[src/rtl/id_ex_pipeline_reg.sv]
// ID/EX pipeline register with load-use hazard detection, flush squashing and a
// saturating bubble counter. EX-stage outputs are the registered decode fields.
module id_ex_pipeline_reg (
    input  logic        CLK,
    input  logic        RESET_N,

    input  logic        ID_VALID,
    input  logic [31:0] ID_PC,
    input  logic [4:0]  ID_RS1_ADDR,
    input  logic [4:0]  ID_RS2_ADDR,
    input  logic [4:0]  ID_RD_ADDR,
    input  logic [31:0] ID_DATA1,
    input  logic [31:0] ID_DATA2,
    input  logic [31:0] ID_IMM,
    input  logic [2:0]  ID_FUNC3,
    input  logic [6:0]  ID_FUNC7,
    input  logic [7:0]  ID_CTRL,
    input  logic [2:0]  ID_ALU_OP,
    input  logic        FLUSH,

    output logic        EX_VALID,
    output logic [31:0] EX_PC,
    output logic [4:0]  EX_RS1_ADDR,
    output logic [4:0]  EX_RS2_ADDR,
    output logic [4:0]  EX_RD_ADDR,
    output logic [31:0] EX_DATA1,
    output logic [31:0] EX_DATA2,
    output logic [31:0] EX_IMM,
    output logic [2:0]  EX_FUNC3,
    output logic [6:0]  EX_FUNC7,
    output logic [7:0]  EX_CTRL,
    output logic [2:0]  EX_ALU_OP,

    output logic        LOAD_USE_STALL,
    output logic [15:0] BUBBLE_COUNT
);

    localparam int unsigned CTRL_MEM_READ = 5;
    localparam logic [15:0] COUNT_MAX     = 16'hFFFF;

    logic        ex_valid_q,    ex_valid_d;
    logic [31:0] ex_pc_q,       ex_pc_d;
    logic [4:0]  ex_rs1_addr_q, ex_rs1_addr_d;
    logic [4:0]  ex_rs2_addr_q, ex_rs2_addr_d;
    logic [4:0]  ex_rd_addr_q,  ex_rd_addr_d;
    logic [31:0] ex_data1_q,    ex_data1_d;
    logic [31:0] ex_data2_q,    ex_data2_d;
    logic [31:0] ex_imm_q,      ex_imm_d;
    logic [2:0]  ex_func3_q,    ex_func3_d;
    logic [6:0]  ex_func7_q,    ex_func7_d;
    logic [7:0]  ex_ctrl_q,     ex_ctrl_d;
    logic [2:0]  ex_alu_op_q,   ex_alu_op_d;
    logic [15:0] bubble_count_q, bubble_count_d;

    logic ex_is_load;
    logic rd_nonzero;
    logic src_match;
    logic hazard;
    logic stall;
    logic kill_slot;

    // A load in EX whose destination is read by the live instruction in ID.
    // x0 is excluded since it never carries a real dependency.
    always_comb begin
        ex_is_load = ex_valid_q & ex_ctrl_q[CTRL_MEM_READ];
        rd_nonzero = (ex_rd_addr_q != 5'd0);
        src_match  = (ex_rd_addr_q == ID_RS1_ADDR) | (ex_rd_addr_q == ID_RS2_ADDR);
        hazard     = ex_is_load & ID_VALID & rd_nonzero & src_match;
        stall      = hazard & ~FLUSH;
        kill_slot  = FLUSH | hazard;
    end

    always_comb begin
        // Data fields always load; they are meaningless whenever the slot is not valid.
        ex_pc_d       = ID_PC;
        ex_rs1_addr_d = ID_RS1_ADDR;
        ex_rs2_addr_d = ID_RS2_ADDR;
        ex_rd_addr_d  = ID_RD_ADDR;
        ex_data1_d    = ID_DATA1;
        ex_data2_d    = ID_DATA2;
        ex_imm_d      = ID_IMM;
        ex_func3_d    = ID_FUNC3;
        ex_func7_d    = ID_FUNC7;
        ex_valid_d    = ID_VALID;
        ex_ctrl_d     = ID_VALID ? ID_CTRL   : 8'd0;
        ex_alu_op_d   = ID_VALID ? ID_ALU_OP : 3'd0;

        // Flush and bubble both squash the slot so no side effect can escape it.
        if (kill_slot) begin
            ex_valid_d  = 1'b0;
            ex_ctrl_d   = 8'd0;
            ex_alu_op_d = 3'd0;
        end

        bubble_count_d = bubble_count_q;
        if (stall && (bubble_count_q != COUNT_MAX)) begin
            bubble_count_d = bubble_count_q + 16'd1;
        end
    end

    // NOTE: state registers use non-blocking assignments so every flop samples
    // the pre-edge values of the others, independent of process ordering.
    always_ff @(posedge CLK or negedge RESET_N) begin
        if (!RESET_N) begin
            ex_valid_q     <= 1'b0;
            ex_pc_q        <= 32'd0;
            ex_rs1_addr_q  <= 5'd0;
            ex_rs2_addr_q  <= 5'd0;
            ex_rd_addr_q   <= 5'd0;
            ex_data1_q     <= 32'd0;
            ex_data2_q     <= 32'd0;
            ex_imm_q       <= 32'd0;
            ex_func3_q     <= 3'd0;
            ex_func7_q     <= 7'd0;
            ex_ctrl_q      <= 8'd0;
            ex_alu_op_q    <= 3'd0;
            bubble_count_q <= 16'd0;
        end else begin
            ex_valid_q     <= ex_valid_d;
            ex_pc_q        <= ex_pc_d;
            ex_rs1_addr_q  <= ex_rs1_addr_d;
            ex_rs2_addr_q  <= ex_rs2_addr_d;
            ex_rd_addr_q   <= ex_rd_addr_d;
            ex_data1_q     <= ex_data1_d;
            ex_data2_q     <= ex_data2_d;
            ex_imm_q       <= ex_imm_d;
            ex_func3_q     <= ex_func3_d;
            ex_func7_q     <= ex_func7_d;
            ex_ctrl_q      <= ex_ctrl_d;
            ex_alu_op_q    <= ex_alu_op_d;
            bubble_count_q <= bubble_count_d;
        end
    end

    assign EX_VALID       = ex_valid_q;
    assign EX_PC          = ex_pc_q;
    assign EX_RS1_ADDR    = ex_rs1_addr_q;
    assign EX_RS2_ADDR    = ex_rs2_addr_q;
    assign EX_RD_ADDR     = ex_rd_addr_q;
    assign EX_DATA1       = ex_data1_q;
    assign EX_DATA2       = ex_data2_q;
    assign EX_IMM         = ex_imm_q;
    assign EX_FUNC3       = ex_func3_q;
    assign EX_FUNC7       = ex_func7_q;
    assign EX_CTRL        = ex_ctrl_q;
    assign EX_ALU_OP      = ex_alu_op_q;
    assign LOAD_USE_STALL = stall;
    assign BUBBLE_COUNT   = bubble_count_q;

endmodule

[config.mk]
export PLATFORM = ihp-sg13g2
export DESIGN_NAME = id_ex_pipeline_reg
export DESIGN_NICKNAME = d
export VERILOG_FILES = /design/src/rtl/id_ex_pipeline_reg.sv
export SDC_FILE = /design/constraint.sdc
export NUM_CORES = 1
export LEC_CHECK = 0
export BUFFER_PORTS_ARGS = -buffer_cell sg13g2_buf_2
export CORE_MARGIN = 35
export CORE_UTILIZATION = 35
export CTS_CLUSTER_SIZE = 6
export DETAILED_ROUTE_END_ITERATION = 16
export PLACE_DENSITY = 0.67
export SLEW_MARGIN = 20
export SYNTH_ARGS = -nofsm -noshare
export SYNTH_HDL_FRONTEND = slang
export SYNTH_SLANG_ARGS = --single-unit
[constraint.sdc]
create_clock -name CLK -period 1.8 [get_ports CLK]
set_clock_uncertainty 0.1 [all_clocks]
set_input_delay 0.18 -clock CLK [delete_from_list [all_inputs] [get_ports CLK]]
set_output_delay 0.18 -clock CLK [all_outputs]
set_load 0.02 [all_outputs]
==> Word level (Yosys, flattened, before mapping) <==
Cells that the tools add are included.
{ "op_classes": {"muxes": 5, "magnitude_cmp": 0, "add_sub_neg": 1, "n_bitwise": 8, "shifts": 0, "mul": 0, "eq_ne": 3, "div": 0, "reduce_logical": 2} }
{ "ops": {"columns": ["cell", "count"], "rows": [
  ["$add A16 B1 Y16 const B", 1],
  ["$mux W8", 2],
  ["$ne A16 B16 Y1 const B", 1],
  ["$eq A5 B5 Y1", 2],
  ["$mux W3", 2],
  ["$and A1 B1 Y1", 5],
  ["$reduce_bool A5 Y1", 1],
  ["$or A1 B1 Y1", 2],
  ["$logic_and A1 B1 Y1", 1],
  ["$mux W1", 1],
  ["$not A1 Y1", 1]
]} }
{ "word_totals": {"latch_bits": 0, "input_bits": 168, "mem_bits_rw": 0, "n_memories": 0, "output_inout_bits": 182, "register_bits": 181, "romBits": 0, "word_cells": 32} }

==> Logic depth before layout (Yosys ltp) <==
Gate-level depths: netlist of run 1.
{ "logic_depth": {"ltp_word": 6, "depth_mapped": 7, "mapped_depth_nobuf": 5} }

==> Worst setup path after synthesis of run 1 <==
OpenSTA, ideal clock, no wires.
{ "synth_path": {"path_kind": "reg-to-reg", "start": "register bubble_count_q[4] (netlist: BUBBLE_COUNT[4])", "end": "register bubble_count_q[14] (netlist: BUBBLE_COUNT[14])", "setup_ns": 0.122, "period_less_slack_ns": 1.338, "setup_slack_ns": 0.462, "stages_incl_launch_ff": 6, "required_time_ns": 1.578, "arrival_time_ns": 1.115, "path_buffers": 0, "cell_sequence": "dfrbpq_1 -> nand4_1 -> nor4_1 -> nand2b_2 -> nor4_1 -> mux2_1"} }
{ "synth_via": {"elab_chain_len": 2, "word_cells_on_any_way": 3, "cone_classes": "1 x add/sub; 1 x eq/ne; 1 x reduce/logical"} }
{ "synth_rtl": {"columns": ["element", "line_no", "rtl"], "rows": [
  ["start, declared", "53", "logic [15:0] bubble_count_q, bubble_count_d;"],
  ["start signal, assigned", "131", "bubble_count_q <= bubble_count_d;"],
  ["branches (longest 2 deep; another with $add A16 B1 Y16)", null, null]
]} }
Parallel ways; which one is timed is not known.
A chain may end at the register's enable or synchronous reset.

==> Worst setup path after layout of run 1 <==
{ "layout_path": {"start": "input ID_RS1_ADDR[3]", "end": "output LOAD_USE_STALL"} }
{ "layout_via": {"elab_chain_len": 4} }
{ "layout_rtl": {"columns": ["element", "line_no", "rtl"], "rows": [
  ["start, declared", "9", "input logic [4:0] ID_RS1_ADDR,"],
  ["$eq A5 B5 Y1", "67", "src_match = (ex_rd_addr_q == ID_RS1_ADDR) | (ex_rd_addr_q == ID_RS2_ADDR);"],
  ["$or A1 B1 Y1", "67", null],
  ["$and A1 B1 Y1", "68", "hazard = ex_is_load & ID_VALID & rd_nonzero & src_match;"],
  ["$and A1 B1 Y1", "69", "stall = hazard & ~FLUSH;"],
  ["end, declared", "34", "output logic LOAD_USE_STALL,"]
]} }
No other way between the ends.

==> results by group, run 1 <==
Detailed routing
  • Metal4 Routed Length: 845 um
  • First-pass detailed-route iteration total: 4
  • DR WL Metal3: 17.2 mm
  • Number of DRC markers in iteration 0: 273
  • DR WL/cell: 45.0 um
  • Remaining antenna violation count after routing: 0
  • Post-Route WL: 40.9 mm
  • DRC errors left: 0
  • Via density: 5.47
  • Wl on Metal2: 22.9 mm
  • Via count: 4,980

Timing
  • Worst Max-Slew Pin Slew: 0.382 ns
  • Hold Vio Cnt, Final: 0
  • Post-layout min period: 1.73 ns
  • Final worst slack: 0.0692 ns
  • Setup violations, final: 0
  • Achievable Freq: 0.578 GHz
  • Max-fanout violation count: 1
  • Max transition margin: 84.8%
  • Fin crit share: 96.2%
  • Final Max Tran Viols: 0

Flow run
  • Max-cap violations: 0

Power
  • Pwr per Cell Area: 579 nW/um^2
  • VDD IR-drop max: 4.37 mV
  • Static Leak: 855 nW

Setup path
  • CP startpoint: ID_RS1_ADDR[3]
  • Reg2reg end: EX_CTRL[6]
  • Crit. End Element: output pin
  • End point of the critical path: LOAD_USE_STALL
  • Type of the worst setup path: input port to output pin
  • Reg2reg start: EX_RD_ADDR[4]
  • Crit path launch type: input port
  • Worst-path maximum fanout: 4
  • Crit path DAT: 1.45 ns
  • Logic depth of the worst register-to-register path: 5
  • CP Data Required Time: 1.52 ns
  • R2R Setup Slk: 0.31 ns

Yosys
  • Post-synthesis cell count: 299
  • Synth warn: 1
  • Syn_area_per_cell: 33.6 um^2
  • Synth area leader: dfrbpq_1
  • Post-synth top cells: dfrbpq_1 (181), xor2_1 (19), inv_1 (17), nor4_1 (16), nor2_1 (14)
  • Synthesized area: 10,100 um^2
  • Sequential share of the synthesized area: 88.1%
  • Synth top area cells: dfrbpq_1 (88%), xor2_1 (2.7%), nor4_1 (1.7%)
  • Post-synth cell types: 27
  • Count leader, synth: dfrbpq_1
  • Synthesized flop and latch total: 181
  • Mapped Nets: 467
  • Synth Flop Type: dfrbpq_1
  • Post-synth top area share: 88.1%

Clocking
  • Clock Sinks: 181
  • Clock latency on the worst-skew pair: 0.37 ns
  • CTS tree: built
  • Max Root-Sink Buffers: 3
  • TritonCTS Buffers: 49
  • H-tree Lvls: 5
  • Root Driver: buf_8
  • CTS clock-pin slew for the worst setup and hold paths: 0.03 ns

Global routing
  • Largest net degree at the start of global routing: 17
  • Global route overflow: 0
  • GRT Metal4 Usage: 0.200%
  • Metal3 Use GR: 13.4%
  • Vias in the first global route: 5,113
  • Initial antenna violation count: 1
  • Metal2 Usage GRT: 23.1%
  • GRT busiest layer: Metal2
  • First-pass GRT wire length: 53.5 mm
  • Total Routing Usage GR: 8.92%

Outcome
  • Status: finished with violations
  • Failing checks: fanout limit

Layout
  • Ratio of cells with drive above 1 in the final layout: 44.4%
  • Fillers: 1,202
  • Final net count: 1,069
  • ANT cells: 0
  • Layout Area Growth over Synthesis: 76.8%
  • Post-route cell area: 17,800 um^2

Die
  • Chip Height: 240 um
  • Inserted tap cell count: 0
  • Die area: 57,400 um^2
  • Rows: 44
  • Core area: 28,200 um^2
  • # IOs: 350
  • Die width: 240 um
  • Starting Density: 35.7%

Placement
  • Placed Area: 13,500 um^2
  • I/O Buffers: 349
  • Setup WS pre-CTS: 0.311 ns
  • GP Congestion: 0.623
  • Final HPWL DP: 28.4 mm

Worst hold path
  • Min-Delay Path Class: input port to register
## placed cells by master, fill, tap and decap left out, types with 2 or more instances in the layout
master / instances
buf_2: 350
dfrbpq_1: 181
xor2_1: 19
nand2_1: 5
o21ai_1: 4
buf_1: 41
nor3_1: 4
xnor2_1: 4
dlygate4sd3_1: 165
nand3_1: 3
nor4_1: 16
nand2b_1: 4
or4_1: 3
or3_1: 3
nor2b_1: 2
buf_16: 16
nor2_1: 14
inv_1: 28
nor3_2: 2
buf_8: 34
mux2_1: 2
## power by group
| group | switching, W | internal (W) |
|---|---|---|
| clock | 0.00134 | 0.00266 |
| combinational | 0.000355 | 0.000402 |
| sequential | 0.0000439 | 0.00549 |
| total | 0.00174 | 0.00855 |
## stage by stage
step           std cells  util [%]  TNS [ns]  hold slack, ns  power, W
6_report             910      63.1         0          0.0246    0.0103
5_1_grt              910      63.1  -0.00340          0.0269    0.0106
4_1_cts              892      62.1         0          -0.184    0.0102
3_5_place_dp         682      47.9         0           0.171   0.00607
3_3_place_gp         682      47.9         0           0.171   0.00606
2_1_floorplan        299         -         0           0.112   0.00570
## critical path: stages
cell and delay (ns):
dlygate4sd3_1 0.37, buf_2 0.10, xor2_1 0.11, nor3_2 0.10, a22oi_1 0.12, buf_2 0.11, buf_1 0.10, nor3_1 0.13
buf_2 0.15
## cell families (layout without fill, tap and decap cells)
logic type | Yosys count | after routing | synth area share [%]
XOR/XNOR | 23 | 23 | 3.32
AO/OA/AOI/OAI | 6 | 6 | 0.595
buffers and inverters | 23 | 634 | 1.39
AND/OR/NAND/NOR | 64 | 64 | 6.20
multiplexers | 2 | 2 | 0.361
flip-flops | 181 | 181 | 88.1
## metal layers
layer | part of all wire, % | up-vias
Metal5 | 0.051 | -
Metal2 | 56 | 2511
Metal1 | - | 2354
Metal3 | 42 | 113
Metal4 | 2.1 | 2
## worst min path at each step
stage                   start        endpoint  slack [ns]  cells after the start
3_3_place_gp     ID_DATA2[16]    EX_DATA2[16]        0.17                      1
3_5_place_dp        ID_IMM[1]       EX_IMM[1]        0.17                      1
5_1_grt               RESET_N     EX_DATA1[8]        0.03                      2
2_1_floorplan     ID_DATA1[0]     EX_DATA1[0]        0.11                      0
4_1_cts        ID_RS1_ADDR[3]  EX_RS1_ADDR[3]       -0.18                      1
6_report             ID_VALID      EX_CTRL[5]        0.02                      4
## final cells by class
cell class | instances | area (um^2) | area share (%)
Sequential cell | 181 | 8870 | 49.9
Timing Repair Buffer | 557 | 6190 | 34.8
Clock buffer | 49 | 1500 | 8.46
Multi-Input combinational cell | 95 | 1070 | 6.01
Inverter | 17 | 92.5 | 0.520
Clock inverter | 11 | 59.9 | 0.337
## state kept, by name, indices dropped and copies added, names as in the netlist
| register | flops |
|---|---|
| EX_DATA1 | 32 |
| EX_DATA2 | 32 |
| EX_IMM | 32 |
| EX_PC | 32 |
| BUBBLE_COUNT | 16 |
| EX_CTRL | 8 |
| EX_FUNC7 | 7 |
| EX_RD_ADDR | 5 |
| EX_RS1_ADDR | 5 |
| EX_RS2_ADDR | 5 |
| EX_ALU_OP | 3 |
| EX_FUNC3 | 3 |
| EX_VALID | 1 |
## repair_timing
action / 4_1_cts / 5_1_grt
gates resized for setup: 0 / 3
setup buffers: 1 / 2
endpoints found under the setup margin: 1 / 1
endpoints found under the hold margin: 165 / 16
pin swaps: 1 / 1
hold buffers: 149 / 16
Note: power is estimated with default switching activity, not from simulation.
==> run 2: changes to the inputs <==
Settings changed: CTS_BUF_LIST set to sg13g2_buf_4.
==> run 2 against run 1 <==
Effect of this change:
- the flow still finishes with violations (fanout limit)
- fmax up 1.9%
- highest routed layer is now Metal4
- combinational power is essentially flat
- worst hold slack better by 0.12 ns
- core utilization decreased by 2.6 points
- largest cell class unchanged
- power is 19% lower
- cell count is 0.22% higher
- largest power group unchanged
==> results by group, run 2 (same netlist as run 1, synthesis figures left out) <==
Layout
  • Ratio of cells with drive above 1 in the final layout: 44.8%
  • FF/Latch Area: 8870 um^2
  • ANT cells: 0
  • Multi-input gate area: 1080 um^2
  • Layout Area Growth over Synthesis: 69.3%
  • Fillers: 1,257
  • Final net count: 1,071
  • Most common cell after layout, fill and taps aside: buf_2
  • Commonest non-fill, non-tap cells in the layout: buf_2 (350), dfrbpq_1 (177), dlygate4sd3_1 (167)
  • Final core occ: 60.5%

Setup path
  • CP startpoint: ID_RS1_ADDR[3]
  • Worst path cell trace: dlygate4sd3_1 > buf_2 > xor2_1 > nor3_2 > a22oi_1 > buf_2 > buf_1 > nor3_2 > buf_2
  • Worst-path maximum fanout: 4
  • CP most frequent cell: buf_2
  • Worst Path Buf+Inv: 5
  • CP Data Required Time: 1.52 ns
  • Cell family with most CP delay: buffers and inverters
  • Crit path launch type: input port
  • Crit path DAT: 1.42 ns
  • Type of the worst setup path: input port to output pin
  • Slowest cell delay on critical path: 0.37 ns
  • CP max-delay cell: dlygate4sd3_1
  • Reg2reg start: EX_RD_ADDR[0]
  • Crit. End Element: output pin

Die
  • Rows: 44
  • Core area: 28,200 um^2
  • Inserted tap cell count: 0
  • Die area: 57,400 um^2
  • # IOs: 350
  • Starting Density: 35.7%
  • Chip Height: 240 um
  • Die width: 240 um

Placement
  • Setup WS pre-CTS: 0.311 ns
  • Final HPWL DP: 28.4 mm
  • GP Congestion: 0.623
  • I/O Buffers: 349

Detailed routing
  • Number of DRC markers in iteration 0: 349
  • Top sig layer: Metal4
  • Remaining antenna violation count after routing: 0
  • Via density: 5.39
  • DRC errors left: 0
  • Metal4 Routed Length: 958 um
  • DR WL/cell: 44.0 um
  • Post-Route WL: 40.2 mm
  • First-pass detailed-route iteration total: 4
  • DR WL Metal3: 16.8 mm
  • Via count: 4,916
  • Wl on Metal2: 22.4 mm

Worst hold path
  • Hold wc startpoint: ID_FUNC7[0]
  • Min-Delay Path Class: input port to register

Global routing
  • First-pass GRT wire length: 52.5 mm
  • Largest net degree at the start of global routing: 17
  • Vias in the first global route: 5,116
  • Initial antenna violation count: 0
  • Global route overflow: 0
  • Total Routing Usage GR: 8.77%

Timing
  • Fin Hold WS: 0.144 ns
  • Achievable Freq: 0.589 GHz
  • Setup TNS: 0 ns
  • Worst Max-Slew Pin Slew: 0.414 ns
  • RSZ-0062 raised after global routing: false
  • Fin crit share: 94.4%
  • Hold Vio Cnt, Final: 0
  • Max transition margin: 83.5%
  • Final Max Tran Viols: 0
  • Setup violations, final: 0
  • Final worst slack: 0.102 ns
  • Post-layout min period: 1.70 ns
  • Max-fanout violation count: 1

Power
  • Static Leak: 875 nW
  • Overall Power: 0.00830 W
  • Pwr per Cell Area: 487 nW/um^2
  • VDD IR-drop max: 5.35 mV

Flow run
  • Max-cap violations: 0

Clocking
  • CTS clock-pin slew for the worst setup and hold paths: 0.05 ns
  • H-tree Lvls: 5
  • Root Driver: buf_4
  • Clock Sinks: 181
  • Clock latency on the worst-skew pair: 0.39 ns
  • CTS tree: built
  • Max Root-Sink Buffers: 3
  • TritonCTS Buffers: 49

Outcome
  • Failing checks: fanout limit
  • Status: finished with violations
-- run 2: changes by cell type in the layout (fill, tap and decap cells not counted) --
| cell | before | now |
|---|---|---|
| buf_16 | 16 | 0 |
| buf_4 | 0 | 49 |
| buf_8 | 34 | 1 |
| dfrbpq_1 | 181 | 177 |
| dfrbpq_2 | 0 | 4 |
| dlygate4sd3_1 | 165 | 167 |
| nor3_1 | 4 | 3 |
| nor3_2 | 2 | 3 |
-- run 2: path summary, 6_finish.rpt --
| check | cells after the start | slack [ns] | endpoint |
|---|---|---|---|
| max in group asynchronous | 5 | 0.66 | EX_IMM[0] |
| worst min register to register | 1 | 0.19 | BUBBLE_COUNT[6] |
| min in group asynchronous | 3 | 0.40 | EX_IMM[31] |
| worst max register to register | 5 | 0.21 | EX_CTRL[6] |
| worst max-delay path | 9 | 0.10 | LOAD_USE_STALL |
| worst min-delay path | 2 | 0.14 | EX_FUNC7[0] |
-- run 2: per-layer routing --
layer,GRT usage (%),up-vias
Metal5,0,-
Metal4,0.119,0
Metal3,13.3,117
Metal2,22.6,2449
Metal1,-,2350
-- run 2: what timing repair did --
action | 4_1_cts | 5_1_grt
pin swaps | 1 | 1
hold buffers | 150 | 17
gates resized for setup | 1 | 7
endpoints found under the hold margin | 172 | 23
setup buffers | 2 | 1
endpoints found under the setup margin | 1 | 1
-- run 2: cell type report --
cell class / instances / area share (%)
multi-input combinational: 95 / 6.32
sequential: 181 / 52.1
clock buffer: 49 / 4.17
timing repair buffer: 559 / 36.5
inverter: 17 / 0.543
clock inverter: 11 / 0.351
-- run 2: through the flow --
stage | cells | cell area (um^2)
2_1_floorplan | 299 | 10100
3_3_place_gp | 682 | 13500
3_5_place_dp | 682 | 13500
4_1_cts | 894 | 16700
5_1_grt | 912 | 17000
6_report | 912 | 17000
-- run 2: where the power goes --
part	switching (W)	internal [W]	total [W]
combinational	0.000354	0.000405	0.000759
sequential	0.0000409	0.00547	0.00552
clock	0.00101	0.00102	0.00203
total	0.00141	0.00689	0.00830
==> run 3: changes to the inputs <==
==> constraint.sdc (replaced) <==
create_clock -name CLK -period 1.85 [get_ports CLK]
set_clock_uncertainty 0.1 [all_clocks]
set_input_delay 0.2775 -clock CLK [delete_from_list [all_inputs] [get_ports CLK]]
set_output_delay 0.2775 -clock CLK [all_outputs]
set_load 0.02 [all_outputs]
==> run 3 against run 2 <==
Effect of this change:
- the flow still finishes with violations (fanout limit)
- largest power group unchanged
- combinational power decreased by 4.1%
- power decreased by 2.6%
- design area decreased by 0.68%
- register-to-register slack improved by 0.06 ns
- critical path depth decreased by 2
- non-clock buffer count decreased by 6
- sequential power decreased by 3%
- clock power decreased by 2%
- die area unchanged
==> results by group, run 3 (same netlist as run 1, synthesis figures left out) <==
Placement
  • Placed Area: 13,500 um^2
  • I/O Buffers: 349
  • Setup WS pre-CTS: 0.215 ns
  • Final HPWL DP: 28.5 mm
  • GP Congestion: 0.628

Die
  • Inserted tap cell count: 0
  • # IOs: 350
  • Starting Density: 35.7%
  • Rows: 44
  • Die area: 57,400 um^2
  • Core area: 28,200 um^2
  • Die width: 240 um
  • Chip Height: 240 um

Timing
  • Max transition margin: 86.8%
  • Final Max Tran Viols: 0
  • RSZ-0062 raised after global routing: false
  • Max-fanout violation count: 1
  • Setup violations, final: 0
  • Fin crit share: 93.5%
  • Hold Vio Cnt, Final: 0
  • Achievable Freq: 0.578 GHz
  • Setup TNS: 0 ns
  • Worst Max-Slew Pin Slew: 0.331 ns
  • Post-layout min period: 1.73 ns
  • Final worst slack: 0.121 ns

Detailed routing
  • DR WL/cell: 44.1 um
  • DRC errors left: 0
  • Post-Route WL: 40.0 mm
  • Number of DRC markers in iteration 0: 320
  • Via density: 5.41
  • Remaining antenna violation count after routing: 0
  • First-pass detailed-route iteration total: 4
  • Via count: 4,899

Clocking
  • Root Driver: buf_4
  • CTS clock-pin slew for the worst setup and hold paths: 0.04 ns
  • CTS-repair resized insts: 0
  • CTS tree: built
  • TritonCTS Buffers: 49
  • Clock Sinks: 181
  • H-tree Lvls: 5
  • Max Root-Sink Buffers: 3
  • Clock latency on the worst-skew pair: 0.40 ns

Layout
  • Most common cell after layout, fill and taps aside: buf_2
  • Layout Area Growth over Synthesis: 68.2%
  • Commonest non-fill, non-tap cells in the layout: buf_2 (350), dfrbpq_1 (181), dlygate4sd3_1 (164)
  • Final net count: 1,065
  • Fillers: 1,291
  • Ratio of cells with drive above 1 in the final layout: 44.3%
  • ANT cells: 0
  • Post-route cell area: 16,900 um^2

Power
  • Overall Power: 0.00808 W
  • Pwr per Cell Area: 478 nW/um^2
  • Static Leak: 876 nW
  • VDD IR-drop max: 4.08 mV

Worst hold path
  • Min-Delay Path Class: input port to register
  • Hold path depth: 3
  • Hold wc startpoint: FLUSH
  • WHS Endpoint: BUBBLE_COUNT[0]

Setup path
  • Type of the worst setup path: input port to output pin
  • Logic depth of the worst register-to-register path: 7
  • R2R Setup Slk: 0.27 ns
  • Crit path DAT: 1.35 ns
  • Reg2reg start: EX_RD_ADDR[1]
  • Worst-path maximum fanout: 4
  • Crit path launch type: input port
  • Crit. End Element: output pin
  • Reg2reg end: EX_ALU_OP[1]
  • CP Data Required Time: 1.47 ns

Outcome
  • Failing checks: fanout limit
  • Status: finished with violations

Global routing
  • Total Routing Usage GR: 8.59%
  • Global route overflow: 0
  • Initial antenna violation count: 0
  • First-pass GRT wire length: 51.6 mm
  • Largest net degree at the start of global routing: 17
  • Vias in the first global route: 5,136

Flow run
  • Max-cap violations: 0
## run 3: changes by cell type in the layout (fill, tap and decap cells not counted), sizes merged
cell | previous run | this run
buf | 441 | 438
dlygate4sd3 | 167 | 164
## run 3: critical path: stages
cell	delay, ns
dlygate4sd3_1	0.36
buf_2	0.09
xor2_1	0.10
nor3_1	0.11
a22oi_1	0.15
nor3_1	0.13
buf_2	0.14
## run 3: stage by stage
step                util [%]  hold slack, ns  std cells
floorplan                  -           0.210        299
global placement        47.8           0.180        680
finish                  60.0          0.0712        906
detailed placement      47.8           0.191        680
global route            60.0          0.0433        906
CTS                     59.1          -0.126        889
## run 3: worst max-delay path by stage
stage                        start          endpoint  slack, ns  cells after the start
floorplan           ID_RS1_ADDR[3]    LOAD_USE_STALL       0.45                      6
global placement    ID_RS2_ADDR[4]  BUBBLE_COUNT[14]       0.22                      7
detailed placement  ID_RS1_ADDR[3]   BUBBLE_COUNT[4]       0.21                      7
CTS                  EX_RD_ADDR[1]    LOAD_USE_STALL       0.01                      5
global route         EX_RD_ADDR[1]    LOAD_USE_STALL       0.01                      5
finish              ID_RS1_ADDR[3]    LOAD_USE_STALL       0.12                      7
## run 3: area by class of cell
type	instances	area [um^2]	area share, %
clock buffers	49	711	4.20
clock inverters	11	59.9	0.354
inverters	17	92.5	0.547
multi-input cells	95	1050	6.23
flip-flops and latches	181	8870	52.4
repair buffers	553	6140	36.3
## run 3: power breakdown
part	internal, W	switching [W]
Clock	0.000989	0.00100
Sequential	0.00532	0.0000418
Combinational	0.000387	0.000341
## run 3: metal layers
metal	global-route usage [%]	vias to the layer above	wire [um]	part of all wire [%]
Metal1	-	2341	-	-
Metal2	21.6	2451	21900	55
Metal3	13.4	107	17100	43
Metal4	0.156	0	946	2.4
Metal5	0	-	0	0
## run 3: timing repair
item / in CTS / in global routing
hold buffers: 149 / 15
setup buffers: 0 / 2
endpoints found under the setup margin: 0 / 1
hold endpoints to repair: 164 / 15
